==> config.mk <==
export PLATFORM = ihp-sg13g2
export DESIGN_NAME = svi_bus_arbiter
export DESIGN_NICKNAME = d
export VERILOG_FILES = /design/src/rtl/svi_arb_pkg.sv /design/src/rtl/svi_rr_pick.sv /design/src/rtl/svi_bus_arbiter.sv
export SDC_FILE = /design/constraint.sdc
export NUM_CORES = 1
export LEC_CHECK = 0
export BUFFER_PORTS_ARGS = -buffer_cell sg13g2_buf_1
export CORE_MARGIN = 22
export CORE_UTILIZATION = 46
export CTS_BUF_LIST = sg13g2_buf_4 sg13g2_buf_8 sg13g2_buf_16
export DETAILED_ROUTE_END_ITERATION = 8
export GPL_TIMING_DRIVEN = 0
export PLACE_DENSITY = 0.88
export SYNTH_ARGS = -nofsm -noshare
export SYNTH_HDL_FRONTEND = slang
export SYNTH_SLANG_ARGS = --single-unit
==> constraint.sdc <==
create_clock -name clk -period 2.05 [get_ports clk]
set_clock_uncertainty 0.2 [all_clocks]
set_input_delay 0.1025 -clock clk [delete_from_list [all_inputs] [get_ports clk]]
set_output_delay 0.1025 -clock clk [all_outputs]
set_load 0.01 [all_outputs]
==> src/rtl/svi_arb_pkg.sv <==
// svi_arb_pkg: shared types and constants for the shared-bus arbiter family.
package svi_arb_pkg;

  // Default width of the x, y and z data.
  localparam int SVI_ARB_DW = 8;

  // Arbiter sequencer states.
  typedef enum logic {
    IDLE = 1'b0,
    OWN  = 1'b1
  } arb_state_e;

  // Width of an index that addresses n requesters; never narrower than 1 bit.
  function automatic int idx_width(input int n);
    return (n > 1) ? $clog2(n) : 1;
  endfunction

endpackage

==> src/rtl/svi_rr_pick.sv <==
// svi_rr_pick: combinational round-robin search.
// Scans req_i upward starting at ptr_i+1, wrapping modulo NREQ, and returns the
// first set bit as a one-hot vector plus its index. The requester at ptr_i is
// therefore considered last.
module svi_rr_pick
  import svi_arb_pkg::*;
#(
  parameter int NREQ = 4,
  parameter int IW   = idx_width(NREQ)
) (
  input  logic [NREQ-1:0] req_i,
  input  logic [IW-1:0]   ptr_i,
  output logic [NREQ-1:0] gnt_o,
  output logic [IW-1:0]   idx_o,
  output logic            any_o
);

  // First requester above the pointer, wrapping around.
  always_comb begin
    logic          found;
    logic [IW-1:0] k;
    gnt_o = '0;
    idx_o = '0;
    any_o = |req_i;
    found = 1'b0;
    k     = '0;
    for (int i = 1; i <= NREQ; i++) begin
      k = IW'((int'(ptr_i) + i) % NREQ);
      if (!found && req_i[k]) begin
        found    = 1'b1;
        gnt_o[k] = 1'b1;
        idx_o    = k;
      end
    end
  end

endmodule

==> src/rtl/svi_bus_arbiter.sv <==
// svi_bus_arbiter: round-robin owner of one shared x/y/z bus among NREQ
// requesters. A winner keeps the bus for a whole burst; its x/y are muxed onto
// the bus and the returned z is handed back with a one-hot z_valid_o.
// Optional watchdog release of a stalled owner: define SVI_ARB_WATCHDOG_EN.
module svi_bus_arbiter
  import svi_arb_pkg::*;
#(
  parameter int NREQ    = 4,
  parameter int DW      = SVI_ARB_DW,
  parameter int TIMEOUT = 16
) (
  input  logic               clk,
  input  logic               rst_n,
  input  logic [NREQ-1:0]    req_i,
  input  logic [NREQ-1:0]    last_i,
  input  logic [NREQ*DW-1:0] x_i,
  input  logic [NREQ*DW-1:0] y_i,
  output logic [NREQ-1:0]    gnt_o,
  output logic               bus_valid_o,
  output logic [DW-1:0]      bus_x_o,
  output logic [DW-1:0]      bus_y_o,
  input  logic               bus_ready_i,
  input  logic [DW-1:0]      bus_z_i,
  output logic [DW-1:0]      z_o,
  output logic [NREQ-1:0]    z_valid_o,
  output logic               busy_o,
  output logic               timeout_o
);

  localparam int IW = idx_width(NREQ);

  arb_state_e      state_q;
  logic [NREQ-1:0] gnt_q;
  logic [IW-1:0]   owner_q;
  logic [IW-1:0]   ptr_q;
  logic [DW-1:0]   z_q;
  logic [NREQ-1:0] z_valid_q;
  logic            timeout_q;

  logic [NREQ-1:0] pick_gnt;
  logic [IW-1:0]   pick_idx;
  logic            pick_any;

  logic            own_req;
  logic            own_last;
  logic            accept;
  logic            release_d;
  logic            wd_expire;

  logic [DW-1:0]   x_masked [NREQ];
  logic [DW-1:0]   y_masked [NREQ];

  svi_rr_pick #(
    .NREQ (NREQ),
    .IW   (IW)
  ) u_pick (
    .req_i (req_i),
    .ptr_i (ptr_q),
    .gnt_o (pick_gnt),
    .idx_o (pick_idx),
    .any_o (pick_any)
  );

  // Each slice is gated by its own grant bit; the one-hot grant turns the OR
  // below into a mux that yields 0 when nobody owns the bus.
  generate
    for (genvar gi = 0; gi < NREQ; gi++) begin : g_mux
      assign x_masked[gi] = gnt_q[gi] ? x_i[gi*DW +: DW] : '0;
      assign y_masked[gi] = gnt_q[gi] ? y_i[gi*DW +: DW] : '0;
    end
  endgenerate

  // OR-reduce the gated slices onto the shared bus.
  always_comb begin
    bus_x_o = '0;
    bus_y_o = '0;
    for (int i = 0; i < NREQ; i++) begin
      bus_x_o = bus_x_o | x_masked[i];
      bus_y_o = bus_y_o | y_masked[i];
    end
  end

  // Owner's request/last selected through the grant; nothing depends on bus_ready_i.
  assign own_req     = |(gnt_q & req_i);
  assign own_last    = |(gnt_q & last_i);
  assign bus_valid_o = own_req;
  assign accept      = own_req & bus_ready_i;

`ifdef SVI_ARB_WATCHDOG_EN
  localparam int WW = $clog2(TIMEOUT + 1);
  logic [WW-1:0] wd_cnt_q;

  // Expire on the stalled cycle that would bring the count to TIMEOUT, so the
  // owner holds the bus for exactly TIMEOUT beat-less cycles.
  assign wd_expire = (state_q == OWN) && own_req && !accept &&
                     (wd_cnt_q == WW'(TIMEOUT - 1));

  // Watchdog: cleared on grant, release and accepted beats; counts stalled OWN cycles.
  always_ff @(posedge clk or negedge rst_n) begin
    if (!rst_n) begin
      wd_cnt_q <= '0;
    end else if (state_q != OWN || accept || release_d) begin
      wd_cnt_q <= '0;
    end else begin
      wd_cnt_q <= wd_cnt_q + 1'b1;
    end
  end
`else
  logic unused_timeout;
  assign unused_timeout = ^TIMEOUT;
  assign wd_expire      = 1'b0;
`endif

  // Burst ends on the last accepted beat, an abandoned request, or the watchdog.
  assign release_d = (state_q == OWN) &&
                     ((accept && own_last) || !own_req || wd_expire);

  // Sequencer: arbitration, ownership, release and the registered z return.
  always_ff @(posedge clk or negedge rst_n) begin
    if (!rst_n) begin
      state_q   <= IDLE;
      gnt_q     <= '0;
      owner_q   <= '0;
      ptr_q     <= IW'(NREQ - 1);
      z_q       <= '0;
      z_valid_q <= '0;
      timeout_q <= 1'b0;
    end else begin
      z_valid_q <= '0;
      timeout_q <= 1'b0;
      if (accept) begin
        z_q       <= bus_z_i;
        z_valid_q <= gnt_q;
      end
      case (state_q)
        IDLE: begin
          if (pick_any) begin
            gnt_q   <= pick_gnt;
            owner_q <= pick_idx;
            state_q <= OWN;
          end
        end
        OWN: begin
          if (release_d) begin
            gnt_q     <= '0;
            ptr_q     <= owner_q;
            state_q   <= IDLE;
            timeout_q <= wd_expire;
          end
        end
        default: begin
          gnt_q   <= '0;
          state_q <= IDLE;
        end
      endcase
    end
  end

  assign gnt_o     = gnt_q;
  assign z_o       = z_q;
  assign z_valid_o = z_valid_q;
  assign busy_o    = (state_q == OWN);
  assign timeout_o = timeout_q;

endmodule

* After elaboration in Yosys (flattened, before gate mapping) *
Index checks and enable logic that the tools add are counted.

storage, ports and cells
  flip-flop bits (word level) = 21
  output and inout bits = 35

cells by class
  add/subtract/negate cells = 4
  magnitude comparators = 8
  equal/unequal tests = 2
  muxes and demuxes = 42
  bitwise operators = 13
  reduce and logical (&&, ||, !) cells = 20

operators with widths
  kind                                                                   number
  8-bit 2-to-1 mux                                                       8
  8-bit OR                                                               6
  4-bit 2-to-1 mux                                                       7
  1-bit 2-to-1 mux                                                       13
  2-bit by 3-bit < comparator with 1-bit output, second input constant   4
  4-bit OR                                                               3
  4-bit OR reduction                                                     3
  1-bit logical AND                                                      9
  4-bit bitwise AND                                                      2
  1-bit binary-select mux with 2-bit select                              4
  1-bit demux with 2-bit select                                          4
  2-bit by 1-bit >= comparator with 1-bit output, second input constant  4
  2-bit 2-to-1 mux                                                       4
  4-bit case mux with 2 select lines                                     1
  2-bit AND reduction                                                    3
  2-bit by 1-bit adder with 2-bit output, second input constant          2
  2-bit adder, second input constant                                     2
  1-bit logical NOT                                                      4
  2-bit by 1-bit != test with 1-bit output, second input constant        1
  2-bit != test, second input constant                                   1
  1-bit case mux with 2 select lines                                     1
  1-bit bitwise AND                                                      1
  1-bit logical OR                                                       1
  1-bit inverter                                                         1

* Depth between registers and ports, before layout *
  depth in word-level cells = 15
  depth in mapped cells = 6
  depth with buffers taken out = 4

* Modules after synthesis *
A second synthesis with hierarchy kept.

unflattened totals
  cells, all modules = 166
  area, all modules = 2475.3 µm²

modules (own cells, without submodules)
  module           instances  cells an instance  area an instance (µm²)  sequential area each (µm²)
  svi_bus_arbiter  1          128                2137.8                  1028.8
  svi_rr_pick      1          38                 337.4                   0.0

* Least setup slack after synthesis *
Ideal clock, no wire load.

  kind = register to register
  start = register gnt_q[1] (netlist: gnt_o[1])
  end = register ptr_q[1]
  data arrival time = 0.786 ns
  setup slack = 0.942 ns
  stages on the path, launching flop included = 7
  path buffers = 2
  clock period less this slack = 1.108 ns
  cells stage by stage = dfrbpq_1 buf_4 a22oi_1 nand2_1 a21o_1 buf_2 mux2_1

between the ends
  longest elaborated chain between the ends = 7

ends and longest elaborated chain
  what                                      line                    RTL
  start: declaration                        svi_bus_arbiter.sv:33   logic [NREQ-1:0] gnt_q;
  start signal: assignment                  svi_bus_arbiter.sv:138  gnt_q <= pick_gnt;
  4-bit bitwise AND                         svi_bus_arbiter.sv:84   assign own_req = |(gnt_q & req_i);
  4-bit OR reduction                        svi_bus_arbiter.sv:84
  1-bit bitwise AND                         svi_bus_arbiter.sv:87   assign accept = own_req & bus_ready_i;
  1-bit logical AND                         svi_bus_arbiter.sv:116  ((accept && own_last) || !own_req || wd_expire);
  1-bit logical OR (*)                      svi_bus_arbiter.sv:116
  1-bit logical AND (*)                     svi_bus_arbiter.sv:115  assign release_d = (state_q == OWN) &&
  2-bit AND reduction (no source line) (*)  --
  end signal: assignment                    svi_bus_arbiter.sv:124  ptr_q <= IW'(NREQ - 1);
  end signal: assignment                    svi_bus_arbiter.sv:146  ptr_q <= owner_q;
  end: declaration                          svi_bus_arbiter.sv:35   logic [IW-1:0] ptr_q;

Every way passes the cells marked *; elsewhere a longest branch is shown, timed or not.
A chain may end at the register's enable or synchronous reset.

* Worst setup path in the final report *
  start = input req_i[1]
  end = register z_q[3] (netlist: z_o[3])

between the ends
  longest elaborated chain between the ends = 3

ends and longest elaborated chain
  what                    line                    RTL
  start: declaration      svi_bus_arbiter.sv:14   input logic [NREQ-1:0] req_i,
  4-bit bitwise AND       svi_bus_arbiter.sv:84
  4-bit OR reduction      svi_bus_arbiter.sv:84
  1-bit bitwise AND       svi_bus_arbiter.sv:87
  end signal: assignment  svi_bus_arbiter.sv:132  z_q <= bus_z_i;
  end: declaration        svi_bus_arbiter.sv:36   logic [DW-1:0] z_q;

Every way passes these cells.

==> results.sh <==
export IMPL_ioPinCount=118
export IMPL_leakage_nw=116
export IMPL_avgSynthCellArea_um2=15.5
export IMPL_gp_routability_congestion=0.552
export IMPL_ys_seq_elements=21
export IMPL_worst_path_max_fanout=8
export IMPL_start_util_pct=47.4
export IMPL_period_share_pct=81.5
export IMPL_tapCellCount=0
export IMPL_arrival_ns=1.55
export IMPL_yosysWarnings=1
export IMPL_synth_net_count=243
export IMPL_regArea_um2=1030
export IMPL_cts_max_level=2
export IMPL_cts_root_buf="buf_4"
export IMPL_drive_gt1_share_pct=5.47
export IMPL_tightest_slew_ns=0.310
export IMPL_rows=19
export IMPL_place_area_um2=3440
export IMPL_die_y_um=117
export IMPL_peakVddDrop_uv=6860
export IMPL_slew_headroom_pct=87.6
export IMPL_grt_max_degree=9
export IMPL_synth_cell_type_count=25
export IMPL_synth_cells=160
export IMPL_netlist_area_leader_share_pct=41.5
export IMPL_hp_class="in2reg"
export IMPL_port_buffers=115
export IMPL_powerDensity_nw_per_um2=599
export IMPL_fin_tns_setup_ns=0
export IMPL_criticalPathCategory="in2reg"
export IMPL_netlist_top_cell_by_area="dfrbpq_1"
export IMPL_syn_cell_area_um2=2480
export IMPL_status="completed"
export IMPL_avgRoutedWirePerCell_um=28.5
export IMPL_grt_pass1_vias=1734
export IMPL_route_detailed_drc=0
export IMPL_drtIter0Drc=110
export IMPL_postRouteAntennaNets=0
export IMPL_whs_ns=0.0126
export IMPL_area_growth_pct=49.4
export IMPL_core_area_um2=5240
export IMPL_insertedDiodeCount=0
export IMPL_yosysSeqAreaShare_pct=41.5
export IMPL_antenna_found_initial=0
export IMPL_drv_slew=0
export IMPL_postCtsSetupRepairBufs=0
export IMPL_fin_cells=311
export IMPL_setup_viol=0
export IMPL_grt_pass1_wl_um=12800
export IMPL_dieArea_um2=13800
export IMPL_multi_input_area_um2=1230
export IMPL_clock_latency_ns=0.19
export IMPL_cts_buffers=5
export IMPL_critPathLaunchType="input port"
export IMPL_cap_violations=0
export IMPL_dp_cells=292
export IMPL_crit_path_end_kind="flip-flop"
export IMPL_hold_viol=0
export IMPL_dr_total_vias=1758
export IMPL_die_width_um=117
export IMPL_crit_required_ns=1.92
export IMPL_routed_via_density=5.65
export IMPL_n_fill_cell=276
export IMPL_fin_crit_ns=1.67
export IMPL_first_pass_iters=4
export IMPL_yosys_top_cells_area="dfrbpq_1 41%, a22oi_1 16%, mux2_1 7.3%"
export IMPL_clk_pin_slew_worst_paths_ns=0.04
export IMPL_max_freq_ghz=0.599
export IMPL_fin_ws_ns=0.379
export IMPL_cts_sinks=21
export IMPL_drv_fanout=0
export IMPL_rsz0062_at_grt="no"
export IMPL_cts_tree="done"
export IMPL_finalNetCount=393
export IMPL_stdcell_area_um2=3710
export IMPL_place_ws_ns=0.571
export IMPL_routed_wl_um=8850
export IMPL_clockBufferDepth=2
export IMPL_grt_overflow=0
export IMPL_dp_hpwl_um=7640
export IMPL_gr_usage_all_layers_pct=8.76
## flip-flops by register name, summed over array words and instances (netlist names)
signal / flops
ptr_q: 2
busy_o: 1
gnt_o: 4
z_o: 8
z_valid_o: 4
owner_q: 2
## worst max-delay path, stage by stage
cell,delay (ns)
dlygate4sd3_1,0.36
buf_8,0.08
buf_1,0.15
a22oi_1,0.13
and2_1,0.12
nor2b_2,0.11
buf_8,0.11
buf_1,0.17
mux2_1,0.21
## placed cells by master, fill, tap and decap left out, drive strengths merged
cell and count:
buf 153, a22oi 36, nand2 22, dfrbpq 21, o21ai 13, mux2 12, dlygate4sd3 11, inv 9
and2 7, nor2 5, a21oi 4, nor2b 4, a21o 3, a221oi 3, nand4 2, nor4 1
and3 1, or2 1, nor3 1, nand2b 1, tielo 1
## routing by layer
metal	track usage (%)	share of wire, %	wire [um]
Metal4	0	4.7	417
Metal5	0	0	0
Metal2	25.5	59	5200
Metal3	11.4	37	3240
## cell families after synthesis
family | count (synthesis) | share of synthesized area [%]
AO/OA/AOI/OAI | 59 | 25.3
AND/OR/NAND/NOR | 45 | 15.4
buffers and inverters | 22 | 8.63
flip-flops | 21 | 41.5
multiplexers | 12 | 8.92
other | 1 | 0.293
## Yosys cell counts
| cell | count |
|---|---|
| inv_1 | 6 |
| a21oi_1 | 4 |
| a221oi_1 | 3 |
| and3_1 | 1 |
| a21o_1 | 3 |
| nor2b_1 | 3 |
| mux2_2 | 2 |
| dfrbpq_1 | 21 |
| o21ai_1 | 13 |
| a22oi_1 | 36 |
| and2_1 | 7 |
| mux2_1 | 10 |
| buf_1 | 8 |
| buf_4 | 4 |
| nor2_1 | 5 |
| or2_1 | 1 |
| buf_8 | 2 |
| tielo | 1 |
| nand2b_1 | 1 |
| nor2b_2 | 1 |
| nor3_1 | 1 |
| nand4_1 | 2 |
| nor4_2 | 1 |
| nand2_1 | 22 |
| buf_2 | 2 |
## stage by stage
stage	util, %	total power, W
global placement	63.3	0.00195
detailed placement	65.7	0.00203
CTS	70.8	0.00224
finish	70.8	0.00222
global route	70.8	0.00238
floorplan	-	0.00156
## area by class of cell
class / instances / share of cell area (%)
Clock buffer: 5 / 1.96
Tie cell: 1 / 0.196
Clock inverter: 3 / 0.440
Multi-Input combinational cell: 116 / 33.2
Sequential cell: 21 / 27.7
Buffer: 16 / 4.89
Timing Repair Buffer: 143 / 30.7
Inverter: 6 / 0.881
## path summary, 6_finish.rpt
kind / cells after the start / to / start / slack (ns)
min in group asynchronous: 2 / gnt_o[1] / rst_n / 0.12
worst min register to register: 1 / z_o[0] / z_o[0] / 0.12
worst max register to register: 7 / ptr_q[0] / gnt_o[2] / 0.68
worst max-delay path: 9 / z_o[3] / req_i[1] / 0.38
max in group asynchronous: 4 / z_valid_o[2] / rst_n / 1.01
worst min-delay path: 3 / busy_o / req_i[3] / 0.01
## power by group
part | internal (W) | switching, W
clock network | 0.0000943 | 0.0000959
logic | 0.000529 | 0.000643
registers | 0.000799 | 0.0000587
## what timing repair did
action | CTS | global route
resized for setup | 0 | 0
hold buffers | 11 | 0
endpoints found under the hold margin | 11 | 0
Note: power is estimated with default switching activity, not from simulation.
